File: src/rtl/brownout_ctrl.sv
// ---------------------------------------------------------------------------
// brownout_ctrl
//
// Digital supervisor for the brownout detector macro (dvdd clock domain).
// Programs the detector enable and trip trims, masks the detector outputs
// while the analog front end settles and after every trim change,
// synchronizes the asynchronous detector outputs, and turns brownout events
// into a held system reset request, sticky interrupt flags and a saturating
// event counter.
//
// Ports:
//   clk, resetb              clock and asynchronous active-low reset
//   cfg_wr/ena/otrip/vtrip   configuration write (one-cycle pulse) + payload
//   cfg_busy, cfg_err        write would be dropped / sticky dropped-write flag
//   bo_ena/otrip/vtrip       detector configuration outputs
//   bo_out/vunder/timed_out  raw asynchronous detector outputs
//   sys_rst_n                active-low system reset request
//   irq_brout, irq_vunder    sticky interrupt flags
//   clr                      one-cycle pulse clearing cfg_err, irqs, ev_count
//   ev_count                 saturating brownout event count
//   armed                    detector outputs are being acted on
// ---------------------------------------------------------------------------
module brownout_ctrl #(
  parameter int SETTLE_CYCLES = 64,
  parameter int BLANK_CYCLES  = 16,
  parameter int HOLD_CYCLES   = 256,
  parameter int SYNC_STAGES   = 2
) (
  input  logic       clk,
  input  logic       resetb,
  input  logic       cfg_wr,
  input  logic       cfg_ena,
  input  logic [2:0] cfg_otrip,
  input  logic [2:0] cfg_vtrip,
  output logic       cfg_busy,
  output logic       cfg_err,
  output logic       bo_ena,
  output logic [2:0] bo_otrip,
  output logic [2:0] bo_vtrip,
  input  logic       bo_out,
  input  logic       bo_vunder,
  input  logic       bo_timed_out,
  output logic       sys_rst_n,
  output logic       irq_brout,
  output logic       irq_vunder,
  input  logic       clr,
  output logic [7:0] ev_count,
  output logic       armed
);

  localparam int MAX_A = (SETTLE_CYCLES > BLANK_CYCLES) ? SETTLE_CYCLES : BLANK_CYCLES;
  localparam int MAX_C = (MAX_A > HOLD_CYCLES) ? MAX_A : HOLD_CYCLES;
  localparam int CW    = $clog2(MAX_C + 1);

  localparam logic [CW-1:0] SETTLE_LOAD = CW'(SETTLE_CYCLES);
  localparam logic [CW-1:0] BLANK_LOAD  = CW'(BLANK_CYCLES);
  localparam logic [CW-1:0] HOLD_LOAD   = CW'(HOLD_CYCLES);
  localparam logic [CW-1:0] CNT_ONE     = CW'(1);

  typedef enum logic [2:0] {
    ST_OFF,
    ST_SETTLE,
    ST_ARMED,
    ST_BLANK,
    ST_TRIP,
    ST_HOLD
  } state_t;

  // -------------------------------------------------------------------------
  // Synchronizers: raw detector outputs are sampled only here.
  // -------------------------------------------------------------------------
  logic [SYNC_STAGES-1:0] out_sync_q;
  logic [SYNC_STAGES-1:0] vun_sync_q;
  logic [SYNC_STAGES-1:0] to_sync_q;

  always_ff @(posedge clk or negedge resetb) begin
    if (!resetb) begin
      out_sync_q <= '0;
      vun_sync_q <= '0;
      to_sync_q  <= '0;
    end else begin
      out_sync_q <= {out_sync_q[SYNC_STAGES-2:0], bo_out};
      vun_sync_q <= {vun_sync_q[SYNC_STAGES-2:0], bo_vunder};
      to_sync_q  <= {to_sync_q[SYNC_STAGES-2:0], bo_timed_out};
    end
  end

  logic s_out, s_vun, s_to;
  assign s_out = out_sync_q[SYNC_STAGES-1];
  assign s_vun = vun_sync_q[SYNC_STAGES-1];
  assign s_to  = to_sync_q[SYNC_STAGES-1];

  // A detector timeout is treated as a brownout.
  logic ev;
  assign ev = s_out | s_to;

  // -------------------------------------------------------------------------
  // State and output registers
  // -------------------------------------------------------------------------
  state_t        state_q, state_d;
  logic [CW-1:0] cnt_q, cnt_d;
  logic          ev_prev_q, ev_prev_d;
  logic          bo_ena_q, bo_ena_d;
  logic [2:0]    otrip_q, otrip_d;
  logic [2:0]    vtrip_q, vtrip_d;
  logic          sys_rst_n_q, sys_rst_n_d;
  logic          irq_brout_q, irq_brout_d;
  logic          irq_vun_q, irq_vun_d;
  logic          cfg_err_q, cfg_err_d;
  logic [7:0]    ev_count_q, ev_count_d;
  logic          cfg_busy_q, cfg_busy_d;
  logic          armed_q, armed_d;

  always_ff @(posedge clk or negedge resetb) begin
    if (!resetb) begin
      state_q     <= ST_OFF;
      cnt_q       <= '0;
      ev_prev_q   <= 1'b0;
      bo_ena_q    <= 1'b0;
      otrip_q     <= 3'd0;
      vtrip_q     <= 3'd0;
      sys_rst_n_q <= 1'b1;
      irq_brout_q <= 1'b0;
      irq_vun_q   <= 1'b0;
      cfg_err_q   <= 1'b0;
      ev_count_q  <= 8'd0;
      cfg_busy_q  <= 1'b0;
      armed_q     <= 1'b0;
    end else begin
      state_q     <= state_d;
      cnt_q       <= cnt_d;
      ev_prev_q   <= ev_prev_d;
      bo_ena_q    <= bo_ena_d;
      otrip_q     <= otrip_d;
      vtrip_q     <= vtrip_d;
      sys_rst_n_q <= sys_rst_n_d;
      irq_brout_q <= irq_brout_d;
      irq_vun_q   <= irq_vun_d;
      cfg_err_q   <= cfg_err_d;
      ev_count_q  <= ev_count_d;
      cfg_busy_q  <= cfg_busy_d;
      armed_q     <= armed_d;
    end
  end

  // -------------------------------------------------------------------------
  // Next-state and output logic
  // -------------------------------------------------------------------------
  logic       ev_rise;
  logic       busy_now;
  logic       ev_inc;
  logic       err_set;
  logic [7:0] ev_base;

  always_comb begin
    state_d     = state_q;
    cnt_d       = cnt_q;
    bo_ena_d    = bo_ena_q;
    otrip_d     = otrip_q;
    vtrip_d     = vtrip_q;
    sys_rst_n_d = sys_rst_n_q;
    ev_inc      = 1'b0;
    err_set     = 1'b0;
    ev_base     = 8'd0;

    // Reference is only live in ARMED, so an event that is already high when
    // ARMED is entered registers as a fresh rising edge.
    ev_rise   = ev & ~ev_prev_q;
    ev_prev_d = (state_q == ST_ARMED) ? ev : 1'b0;

    busy_now = (state_q == ST_SETTLE) || (state_q == ST_BLANK) ||
               (state_q == ST_TRIP)   || (state_q == ST_HOLD);

    case (state_q)
      ST_OFF: begin
        if (cfg_wr) begin
          otrip_d = cfg_otrip;
          vtrip_d = cfg_vtrip;
          if (cfg_ena) begin
            bo_ena_d = 1'b1;
            cnt_d    = SETTLE_LOAD;
            state_d  = ST_SETTLE;
          end
        end
      end

      ST_SETTLE: begin
        if (cnt_q <= CNT_ONE) begin
          state_d = ST_ARMED;
        end else begin
          cnt_d = cnt_q - CNT_ONE;
        end
      end

      ST_ARMED: begin
        if (ev_rise) begin
          state_d     = ST_TRIP;
          sys_rst_n_d = 1'b0;
          ev_inc      = 1'b1;
          // A write colliding with a trip is lost, so report it.
          if (cfg_wr) begin
            err_set = 1'b1;
          end
        end else if (cfg_wr) begin
          if (cfg_ena) begin
            otrip_d = cfg_otrip;
            vtrip_d = cfg_vtrip;
            cnt_d   = BLANK_LOAD;
            state_d = ST_BLANK;
          end else begin
            bo_ena_d = 1'b0;
            state_d  = ST_OFF;
          end
        end
      end

      ST_BLANK: begin
        if (cnt_q <= CNT_ONE) begin
          state_d = ST_ARMED;
        end else begin
          cnt_d = cnt_q - CNT_ONE;
        end
      end

      ST_TRIP: begin
        sys_rst_n_d = 1'b0;
        if (!ev) begin
          cnt_d   = HOLD_LOAD;
          state_d = ST_HOLD;
        end
      end

      ST_HOLD: begin
        sys_rst_n_d = 1'b0;
        if (ev) begin
          // Re-trigger: same brownout episode, not a new event.
          cnt_d   = HOLD_LOAD;
          state_d = ST_TRIP;
        end else if (cnt_q <= CNT_ONE) begin
          sys_rst_n_d = 1'b1;
          state_d     = ST_ARMED;
        end else begin
          cnt_d = cnt_q - CNT_ONE;
        end
      end

      default: begin
        state_d     = ST_OFF;
        bo_ena_d    = 1'b0;
        sys_rst_n_d = 1'b1;
      end
    endcase

    if (cfg_wr && busy_now) begin
      err_set = 1'b1;
    end

    // Sticky flags: a set in the same cycle as clr wins.
    irq_brout_d = ev_inc | (irq_brout_q & ~clr);
    irq_vun_d   = ((state_q == ST_ARMED) & s_vun) | (irq_vun_q & ~clr);
    cfg_err_d   = err_set | (cfg_err_q & ~clr);

    ev_base    = clr ? 8'd0 : ev_count_q;
    ev_count_d = (ev_inc && (ev_base != 8'hFF)) ? (ev_base + 8'd1) : ev_base;

    cfg_busy_d = (state_d == ST_SETTLE) || (state_d == ST_BLANK) ||
                 (state_d == ST_TRIP)   || (state_d == ST_HOLD);
    armed_d    = (state_d == ST_ARMED);
  end

  assign cfg_busy   = cfg_busy_q;
  assign cfg_err    = cfg_err_q;
  assign bo_ena     = bo_ena_q;
  assign bo_otrip   = otrip_q;
  assign bo_vtrip   = vtrip_q;
  assign sys_rst_n  = sys_rst_n_q;
  assign irq_brout  = irq_brout_q;
  assign irq_vunder = irq_vun_q;
  assign ev_count   = ev_count_q;
  assign armed      = armed_q;

endmodule

File: config.mk
export PLATFORM = ihp-sg13g2
export DESIGN_NAME = brownout_ctrl
export DESIGN_NICKNAME = d
export VERILOG_FILES = /design/src/rtl/brownout_ctrl.sv
export SDC_FILE = /design/constraint.sdc
export NUM_CORES = 1
export LEC_CHECK = 0
export ABC_AREA = 0
export BUFFER_PORTS_ARGS = -buffer_cell sg13g2_buf_2
export CAP_MARGIN = 20
export CORE_ASPECT_RATIO = 0.75
export CORE_MARGIN = 25
export CORE_UTILIZATION = 50
export DETAILED_ROUTE_END_ITERATION = 8
export PLACE_DENSITY = 0.8
export SYNTH_ARGS = -nofsm -noshare
export SYNTH_HDL_FRONTEND = slang
export SYNTH_SLANG_ARGS = --single-unit
File: constraint.sdc
create_clock -name clk -period 1.16 [get_ports clk]
set_clock_uncertainty 0.1 [all_clocks]
set_input_delay 0.116 -clock clk [delete_from_list [all_inputs] [get_ports clk]]
set_output_delay 0.116 -clock clk [all_outputs]
set_load 0.005 [all_outputs]
==> flow_summary.json, run 1 <==
{
  "synth_area_leader_cell": "dfrbpq_1",
  "ios": 35,
  "insertedDiodeCount": 0,
  "final_antenna_net_count": 0,
  "hp-class": "in -> async",
  "yosysUniqueCellTypes": 31,
  "ys.flop_type": "dfrbpq_1",
  "critPathKind": "reg -> reg",
  "required_ps": 1170,
  "synth_fp_nets": 214,
  "syn_area_sq_um": 3510,
  "synth-seq-cells": 40,
  "min_period_ps": 1240,
  "fin_ws_ps": -84.6,
  "vias_per_cell": 6.31,
  "fmax_ghz": 0.803,
  "clock_path_buffers": 2,
  "syn_avg_cell_area_sq_um": 17.5,
  "avgRoutedWirePerCell_um": 26.9,
  "yosysSeqAreaShare_pct": 55.8,
  "netlist.area_leader.share_pct": 55.8,
  "num_vias": 1913,
  "cts_tree": "done",
  "die_area_sq_um": 18000,
  "r2r-start": "to_sync_q[1]$_DFF_PN0_",
  "placed_cells": 276,
  "drive_gt1_share_pct": 26.1,
  "clock_latency_ps": 230,
  "fin_cells": 303,
  "worstSetupEndpointType": "register",
  "worstPathMaxFanout": 4,
  "critPathLaunchType": "register",
  "ir_worst_vdd_mv": 12.1,
  "r2r_end": "armed$_DFF_PN0_",
  "numCtsBuffers": 9,
  "path_clk_slew_ps": 40,
  "routabilityCongestion": 0.485,
  "cts_max_level": 3,
  "maxCapViolCount": 0,
  "dp_hpwl_mm": 5.32,
  "rsz0062_at_grt": "yes",
  "die_h_um": 123,
  "timing.final.crit_share_pct": 107,
  "crit_arrival_ps": 1250,
  "drv_fanout": 0,
  "setup_viol_count_final": 11,
  "fin_area_sq_um": 4600,
  "cts_sinks": 40,
  "finalHoldViolations": 0,
  "drt_first_pass_iters": 4,
  "status": "finished with violations",
  "violations": "setup timing",
  "core_sq_um": 6530,
  "num_rows": 18,
  "p_per_area_nw_per_um2": 1030,
  "tns_ps": -433,
  "p_leak_uw": 0.155,
  "yosysWarnings": 1,
  "wirelength_mm": 8.16,
  "worst_pin_slew_ps": 254,
  "grt.overflow.total": 0,
  "die_x_um": 147,
  "yosysMostFrequentCell": "dfrbpq_1",
  "synthTopCellsByCount": "dfrbpq_1, nor2_1, nand2_1, o21ai_1, inv_1",
  "drc_errors": 0,
  "antenna_found_initial": 0,
  "drt_iter0_drc": 211,
  "max_slew_margin_pct": 89.9,
  "grt_pass1_vias": 1832,
  "grt_start_max_net_pins": 9,
  "cts_root_buffer": "buf_4",
  "areaGrowthSynthToFinish_pct": 31.0,
  "yosys-top-cells-area": "dfrbpq_1, o21ai_1, nor2_1",
  "placed_cell_area_sq_um": 4110,
  "rr_worst_depth": 6,
  "final_nets": 319,
  "track_usage_pct": 5.63,
  "initial_core_util_pct": 53.7,
  "io_buffers": 34,
  "final_max_slew_viol_count": 0,
  "r2r_slack_ps": -80,
  "netlist_instances": 200,
  "grt_pass1_wl_mm": 11.4,
  "num_tap_cells": 0
}
timing repair:
item / in CTS / in global routing
cloned: 0 / 0
hold buffers: 9 / 0
resized for setup: 7 / 19
hold endpoints to repair: 9 / 0
endpoints found under the setup margin: 8 / 26
pin swaps: 3 / 18
setup buffers: 1 / 8
state kept, by name, indices dropped and copies added (netlist names), 2 cells and up:
name        cells
cnt_q           9
ev_count        8
to_sync_q       2
state_q         3
bo_otrip        3
bo_vtrip        3
out_sync_q      2
vun_sync_q      2
metrics by stage:
step                      hold slack [ps]  total power, uW  setup slack, ps  util (%)
after floorplan                      48.2             3360             18.8         -
after global placement               84.0             3870            -53.4      63.0
final                                27.1             4720            -84.6      70.4
after detailed placement             86.1             3900             -108      63.0
after CTS                            11.0             4540            -25.6      68.0
after global routing                 7.51             4960             -153      70.4
power by group:
part / internal, uW / switching, uW
logic: 721 / 818
clock network: 284 / 304
registers: 2430 / 168
total: 3430 / 1290
critical path: stages, from the launching register on:
cell,delay (ps)
dfrbpq_2,210
or2_1,120
nand2_1,130
a21o_1,170
buf_2,100
a22oi_1,160
and2_1,130
logic make-up after synthesis:
group	count (synthesis)	synth area share (%)
mux	7	3.62
flops	40	55.8
compound gates	38	11.0
simple gates	86	22.4
xor+xnor	6	2.48
buf+inv	23	4.65
metal layers:
layer / vias to the layer above / track usage (%) / wire, um
Metal5: - / 0 / 9
Metal2: 857 / 13.0 / 3920
Metal3: 114 / 9.53 / 3550
Metal1: 938 / - / -
Metal4: 4 / 0.372 / 681
cells in the final DEF (no fill, tap or decap), types with 5 or more instances in the layout:
cell type	instances
buf_1	45
buf_2	41
dfrbpq_1	34
nor2_1	18
o21ai_1	17
nand2_1	16
inv_1	15
buf_4	12
nand3_1	11
dlygate4sd3_1	9
nand4_1	8
a21oi_1	8
mux2_1	7
dfrbpq_2	6
nor4_2	5
a22oi_1	5
worst max-delay path by stage:
| stage | slack [ps] | end | startpoint | cells past startpoint |
|---|---|---|---|---|
| global route | -150 | armed$_DFF_PN0_ | to_sync_q[1]$_DFF_PN0_ | 6 |
| global placement | -50 | armed$_DFF_PN0_ | cnt_q[2]$_DFFE_PN0P_ | 6 |
| CTS | -30 | armed$_DFF_PN0_ | cnt_q[2]$_DFFE_PN0P_ | 6 |
| finish | -80 | armed$_DFF_PN0_ | to_sync_q[1]$_DFF_PN0_ | 6 |
| detailed placement | -110 | armed$_DFF_PN0_ | cnt_q[2]$_DFFE_PN0P_ | 6 |
| floorplan | 20 | ev_count[4]$_DFF_PN0_ | state_q[0]$_DFF_PN0_ | 6 |
final cells by class:
type | count | area (sq um)
fill | 284 | 1930
inverter | 16 | 88.9
timing repair buffer | 101 | 960
clock buffer | 9 | 131
multi-input combinational | 137 | 1450
sequential | 40 | 1970
Note: power is estimated with default switching activity, not from simulation.
==> run 2, diff against run 1 <==
clock period = 1 ns   (was 1.16 ns; I/O delays follow)
==> run 2 against run 1 <==
  * The run still ends with setup timing unresolved
  * Sequential power is 16% higher
  * Count of clock-buffer cells in the layout rose by 5
  * Routed wire length hardly changed
  * Clock power is 26% higher
  * Worst hold slack better by 15 ps
  * Critical path depth up 1
  * Via count fell by 0.37%
  * Maximum frequency is 4.9% higher
  * First-iteration DRC count down 32%
  * Global-route usage is 0.74 points higher
  * Sequential cell count unchanged
==> flow_summary.json, run 2 (synthesis results as in run 1) <==
{
  "status": "finished with violations",
  "violations": "setup timing",
  "drive_gt1_share_pct": 32.1,
  "fin_util_pct": 76.1,
  "cts_max_level": 3,
  "drt_first_pass_iters": 4,
  "final_max_slew_viol_count": 0,
  "critPathLaunchType": "register",
  "min_period_ps": 1190,
  "regArea_sq_um": 1970,
  "vias_per_cell": 5.78,
  "crit_chain": "buf_1 -> o21ai_1 -> a21o_1 -> o21ai_1 -> buf_4 -> o21ai_1 -> o21ai_1",
  "multiInputGateArea_sq_um": 1500,
  "critPathKind": "reg -> reg",
  "wl_metal3_mm": 3.52,
  "path_buf_inv": 2,
  "routabilityCongestion": 0.498,
  "drc_errors": 0,
  "hp-class": "in -> reg",
  "drt_iter0_drc": 143,
  "setup_viol_count_final": 32,
  "layout.cells.most_common": "buf_1",
  "areaGrowthSynthToFinish_pct": 41.7,
  "r2r_end": "cnt_q[7]$_DFFE_PN0P_",
  "crit_path_top_delay_cell": "dfrbpq_2",
  "drv_fanout": 0,
  "finalHoldViolations": 0,
  "final_antenna_net_count": 0,
  "path_common_cell": "o21ai_1",
  "ios": 35,
  "cts_sinks": 40,
  "ir_worst_vdd_mv": 10.9,
  "largest_register_ff_count": 9,
  "final_nets": 341,
  "max_slew_margin_pct": 91.0,
  "cts_tree": "done",
  "grt.overflow.total": 0,
  "fmax_ghz": 0.843,
  "worstHoldStart": "clr",
  "clock_path_buffers": 2,
  "numCtsBuffers": 9,
  "die_area_sq_um": 18000,
  "hold_depth": 3,
  "grt_pass1_wl_mm": 13.0,
  "holdWs_ps": 42.3,
  "path_clk_slew_ps": 40,
  "dp_hpwl_mm": 5.76,
  "timing.final.crit_share_pct": 119,
  "track_usage_pct": 6.38,
  "maxCapViolCount": 0,
  "tns_ps": -3760,
  "die_x_um": 147,
  "clock_latency_ps": 230,
  "r2r_slack_ps": -190,
  "die_h_um": 123,
  "wirelength_mm": 8.17,
  "worst_pin_slew_ps": 225,
  "final_cell_mix": "buf_1, buf_2, dfrbpq_1",
  "num_rows": 18,
  "crit_arrival_ps": 1190,
  "required_ps": 1010,
  "rsz0062_at_grt": "yes",
  "grt_pass1_vias": 2015,
  "worstPathMaxFanout": 8,
  "r2r-start": "to_sync_q[1]$_DFF_PN0_",
  "io_buffers": 34,
  "worstSetupEndpointType": "register",
  "p_leak_uw": 0.138,
  "total_power_uw": 5760,
  "avgRoutedWirePerCell_um": 24.7,
  "whs_endpoint": "ev_count[1]$_DFF_PN0_",
  "wl_metal4_um": 357,
  "p_per_area_nw_per_um2": 1160,
  "fin_ws_ps": -187,
  "regMostFlops": "cnt_q",
  "crit_path_start": "to_sync_q[1]$_DFF_PN0_",
  "cts_root_buffer": "buf_4",
  "rr_worst_depth": 7,
  "grt_start_max_net_pins": 9,
  "slowest_delay_ps": 190,
  "path_delay_family": "compound AO/OA/AOI/OAI gates",
  "initial_core_util_pct": 53.7,
  "antenna_found_initial": 0,
  "num_tap_cells": 0,
  "insertedDiodeCount": 0,
  "wl_metal2_mm": 4.29,
  "num_vias": 1906,
  "core_sq_um": 6530,
  "fillCellCount": 260
}
==> run 2: cell count changes in the layout (fill, tap and decap cells not counted), moves of 3 or more <==
cell,previous run,this run
buf_1,45,57
nor2_1,18,15
buf_2,41,48
nor3_2,3,6
nor2_2,3,6
nor3_1,3,0
buf_4,12,16
==> run 2: worst max path at each step <==
| stage | depth (start not counted) | end |
|---|---|---|
| after global placement | 6 | cnt_q[1]$_DFFE_PN0P_ |
| after detailed placement | 6 | ev_count[4]$_DFF_PN0_ |
| after floorplan | 6 | ev_count[4]$_DFF_PN0_ |
| after global routing | 7 | cnt_q[7]$_DFFE_PN0P_ |
| final | 7 | cnt_q[7]$_DFFE_PN0P_ |
| after CTS | 7 | armed$_DFF_PN0_ |
==> run 2: cell type report <==
type                       instances  share of cell area, %
clock buffer                      14                   3.36
multi-input combinational        137                   30.2
sequential                        40                   39.6
timing repair buffer             123                   25.0
inverter                          16                   1.82
==> run 2: power by group <==
group	total [uW]	internal [uW]	switching [uW]
clock	738	385	353
combinational	2010	1000	1010
sequential	3010	2820	194
==> run 2: routing by layer <==
metal,up-vias,track usage (%),part of all wire [%]
Metal1,983,-,-
Metal5,-,0,0
Metal4,0,0.149,4.4
Metal3,63,9.87,43
Metal2,860,16.2,52
==> run 2: worst min-delay path: stages <==
cell	delay [ps]
buf_2	60
buf_1	130
nor2_1	60
==> run 2: repair_timing <==
action                                 CTS  global route
endpoints found under the hold margin   11             0
hold buffers                            10             0
setup endpoints to repair               30            31
resized for setup                       38            19
setup buffers                           10            10
pin swaps                               16            32
==> run 2: metrics by stage <==
step / cells / instance area (sq um) / worst slack, ps
3_5_place_dp: 293 / 4320 / -163
2_1_floorplan: 200 / 3560 / -112
3_3_place_gp: 293 / 4320 / -133
5_1_grt: 330 / 4970 / -266
4_1_cts: 327 / 4930 / -153
6_report: 330 / 4970 / -187
==> run 3, diff against run 2 <==
SETUP_SLACK_MARGIN = 0.05   (was not set)
==> run 3 against run 2 <==
  * Global-route usage fell by 0.16 points
  * Cell area fell by 0.36%
  * Worst hold slack better by 18 ps
  * Register-to-register slack got worse by 60 ps
  * Combinational power barely moved
  * The flow still finishes with violations (setup timing)
  * Highest routed layer unchanged
  * First-iteration DRC count is 4.9% higher
  * Sequential cell count is the same
  * Largest power group unchanged
  * Sequential power about the same
  * Sequential share of layout area increased by 0.22 points
  * Via count increased by 5.9%
==> flow_summary.json, run 3 (synthesis results as in run 1) <==
{
  "core_sq_um": 6530,
  "cts_tree": "done",
  "violations": "setup timing",
  "ios": 35,
  "fin_ws_ps": -249,
  "drv_fanout": 0,
  "setup_viol_count_final": 31,
  "num_tap_cells": 0,
  "rsz0062_at_grt": "yes",
  "p_per_area_nw_per_um2": 1170,
  "die_area_sq_um": 18000,
  "vias_per_cell": 6.03,
  "status": "finished with violations",
  "num_rows": 18,
  "timing.final.crit_share_pct": 125,
  "avgRoutedWirePerCell_um": 26.0,
  "drive_gt1_share_pct": 31.9,
  "worstPathMaxFanout": 4,
  "path_clk_slew_ps": 50,
  "worst_pin_slew_ps": 248,
  "total_power_uw": 5810,
  "drc_errors": 0,
  "finalHoldViolations": 0,
  "die_h_um": 123,
  "fillCellCount": 259,
  "crit_arrival_ps": 1260,
  "slowest_delay_ps": 200,
  "regMostFlops": "cnt_q",
  "grt.overflow.total": 0,
  "critPathLaunchType": "register",
  "min_period_ps": 1250,
  "final_antenna_net_count": 0,
  "final_cell_mix": "buf_1, buf_2, dfrbpq_1",
  "max_slew_margin_pct": 90.1,
  "antenna_found_initial": 0,
  "num_vias": 2019,
  "largest_register_ff_count": 9,
  "areaGrowthSynthToFinish_pct": 41.2,
  "layout.cells.most_common": "buf_1",
  "ir_worst_vdd_mv": 11.7,
  "clock_latency_ps": 230,
  "dp_hpwl_mm": 5.76,
  "grt_pass1_vias": 1930,
  "crit_chain": "or2_1 -> nand4_1 -> buf_2 -> buf_1 -> buf_2 -> nor3_2 -> xnor2_1 -> nor2_1",
  "io_buffers": 34,
  "p_leak_uw": 0.139,
  "clock_path_buffers": 2,
  "insertedDiodeCount": 0,
  "numCtsBuffers": 9,
  "routabilityCongestion": 0.493,
  "critPathKind": "reg -> reg",
  "drt_first_pass_iters": 4,
  "grt_start_max_net_pins": 9,
  "cts_root_buffer": "buf_4",
  "hp-class": "in -> reg",
  "track_usage_pct": 6.21,
  "cts_max_level": 3,
  "wirelength_mm": 8.73,
  "maxCapViolCount": 0,
  "pre_cts_ws_ps": -135,
  "grt_pass1_wl_mm": 12.5,
  "initial_core_util_pct": 53.7,
  "final_nets": 344,
  "worstSetupEndpointType": "register",
  "cts_sinks": 40,
  "final_max_slew_viol_count": 0,
  "required_ps": 1010,
  "fmax_ghz": 0.801,
  "drt_iter0_drc": 150,
  "crit_path_top_delay_cell": "dfrbpq_2",
  "path_common_cell": "buf_2",
  "die_x_um": 147
}
## run 3: cell count changes in the layout (fill, tap and decap cells not counted), sizes merged
cell,before,now
buf,127,132
## run 3: layout make-up
| class | instances | area [sq um] | area share (%) |
|---|---|---|---|
| Multi-Input combinational cell | 137 | 1500 | 30.3 |
| Sequential cell | 40 | 1970 | 39.8 |
| Timing Repair Buffer | 126 | 1210 | 24.4 |
| Inverter | 16 | 88.9 | 1.79 |
| Clock buffer | 16 | 181 | 3.66 |
## run 3: through the flow
step                instance area (sq um)  hold WS [ps]  instances  utilization [%]  setup TNS, ps
floorplan                            3570          32.2        200                -           -471
global placement                     4330          84.1        294             66.2          -1860
detailed placement                   4330          84.2        294             66.2          -2410
CTS                                  4800         0.697        329             73.4          -2300
global route                         4960          53.6        335             75.9          -5600
finish                               4960          60.7        335             75.9          -3980
## run 3: path summary, 6_finish.rpt
kind                                            to                    start  slack [ps]  depth (start not counted)
min in group asynchronous  bo_otrip[2]$_DFFE_PN0P_                   resetb         380                          2
max reg2reg                  ev_count[1]$_DFF_PN0_  out_sync_q[1]$_DFF_PN0_        -250                          8
max in group asynchronous       bo_ena$_DFFE_PN0P_                   resetb         100                          3
min                          ev_count[1]$_DFF_PN0_                      clr          60                          3
min reg2reg                out_sync_q[1]$_DFF_PN0_  out_sync_q[0]$_DFF_PN0_          90                          0
max                          ev_count[1]$_DFF_PN0_  out_sync_q[1]$_DFF_PN0_        -250                          8
## run 3: what timing repair did
item | in CTS | in global routing
resized for setup | 18 | 26
setup endpoints to repair | 31 | 32
setup buffers | 10 | 6
pin swaps | 15 | 28
hold endpoints to repair | 9 | 5
hold buffers | 9 | 1
## run 3: power breakdown
group	switching (uW)	total, uW	internal (uW)
clock	382	791	409
combinational	1030	2000	965
sequential	203	3030	2820
total	1620	5810	4200
## run 3: critical path: cells and delay by family (launching register included)
kind                   cells  cell delay (ps)
buffers and inverters      3              300
XOR/XNOR                   1              110
flip-flops                 1              200
AND/OR/NAND/NOR            4              400
## run 3: routing by layer
| metal | routed length, um | GRT usage, % |
|---|---|---|
| Metal5 | 0 | 0 |
| Metal4 | 429 | 0 |
| Metal2 | 4750 | 15.5 |
| Metal3 | 3550 | 9.90 |
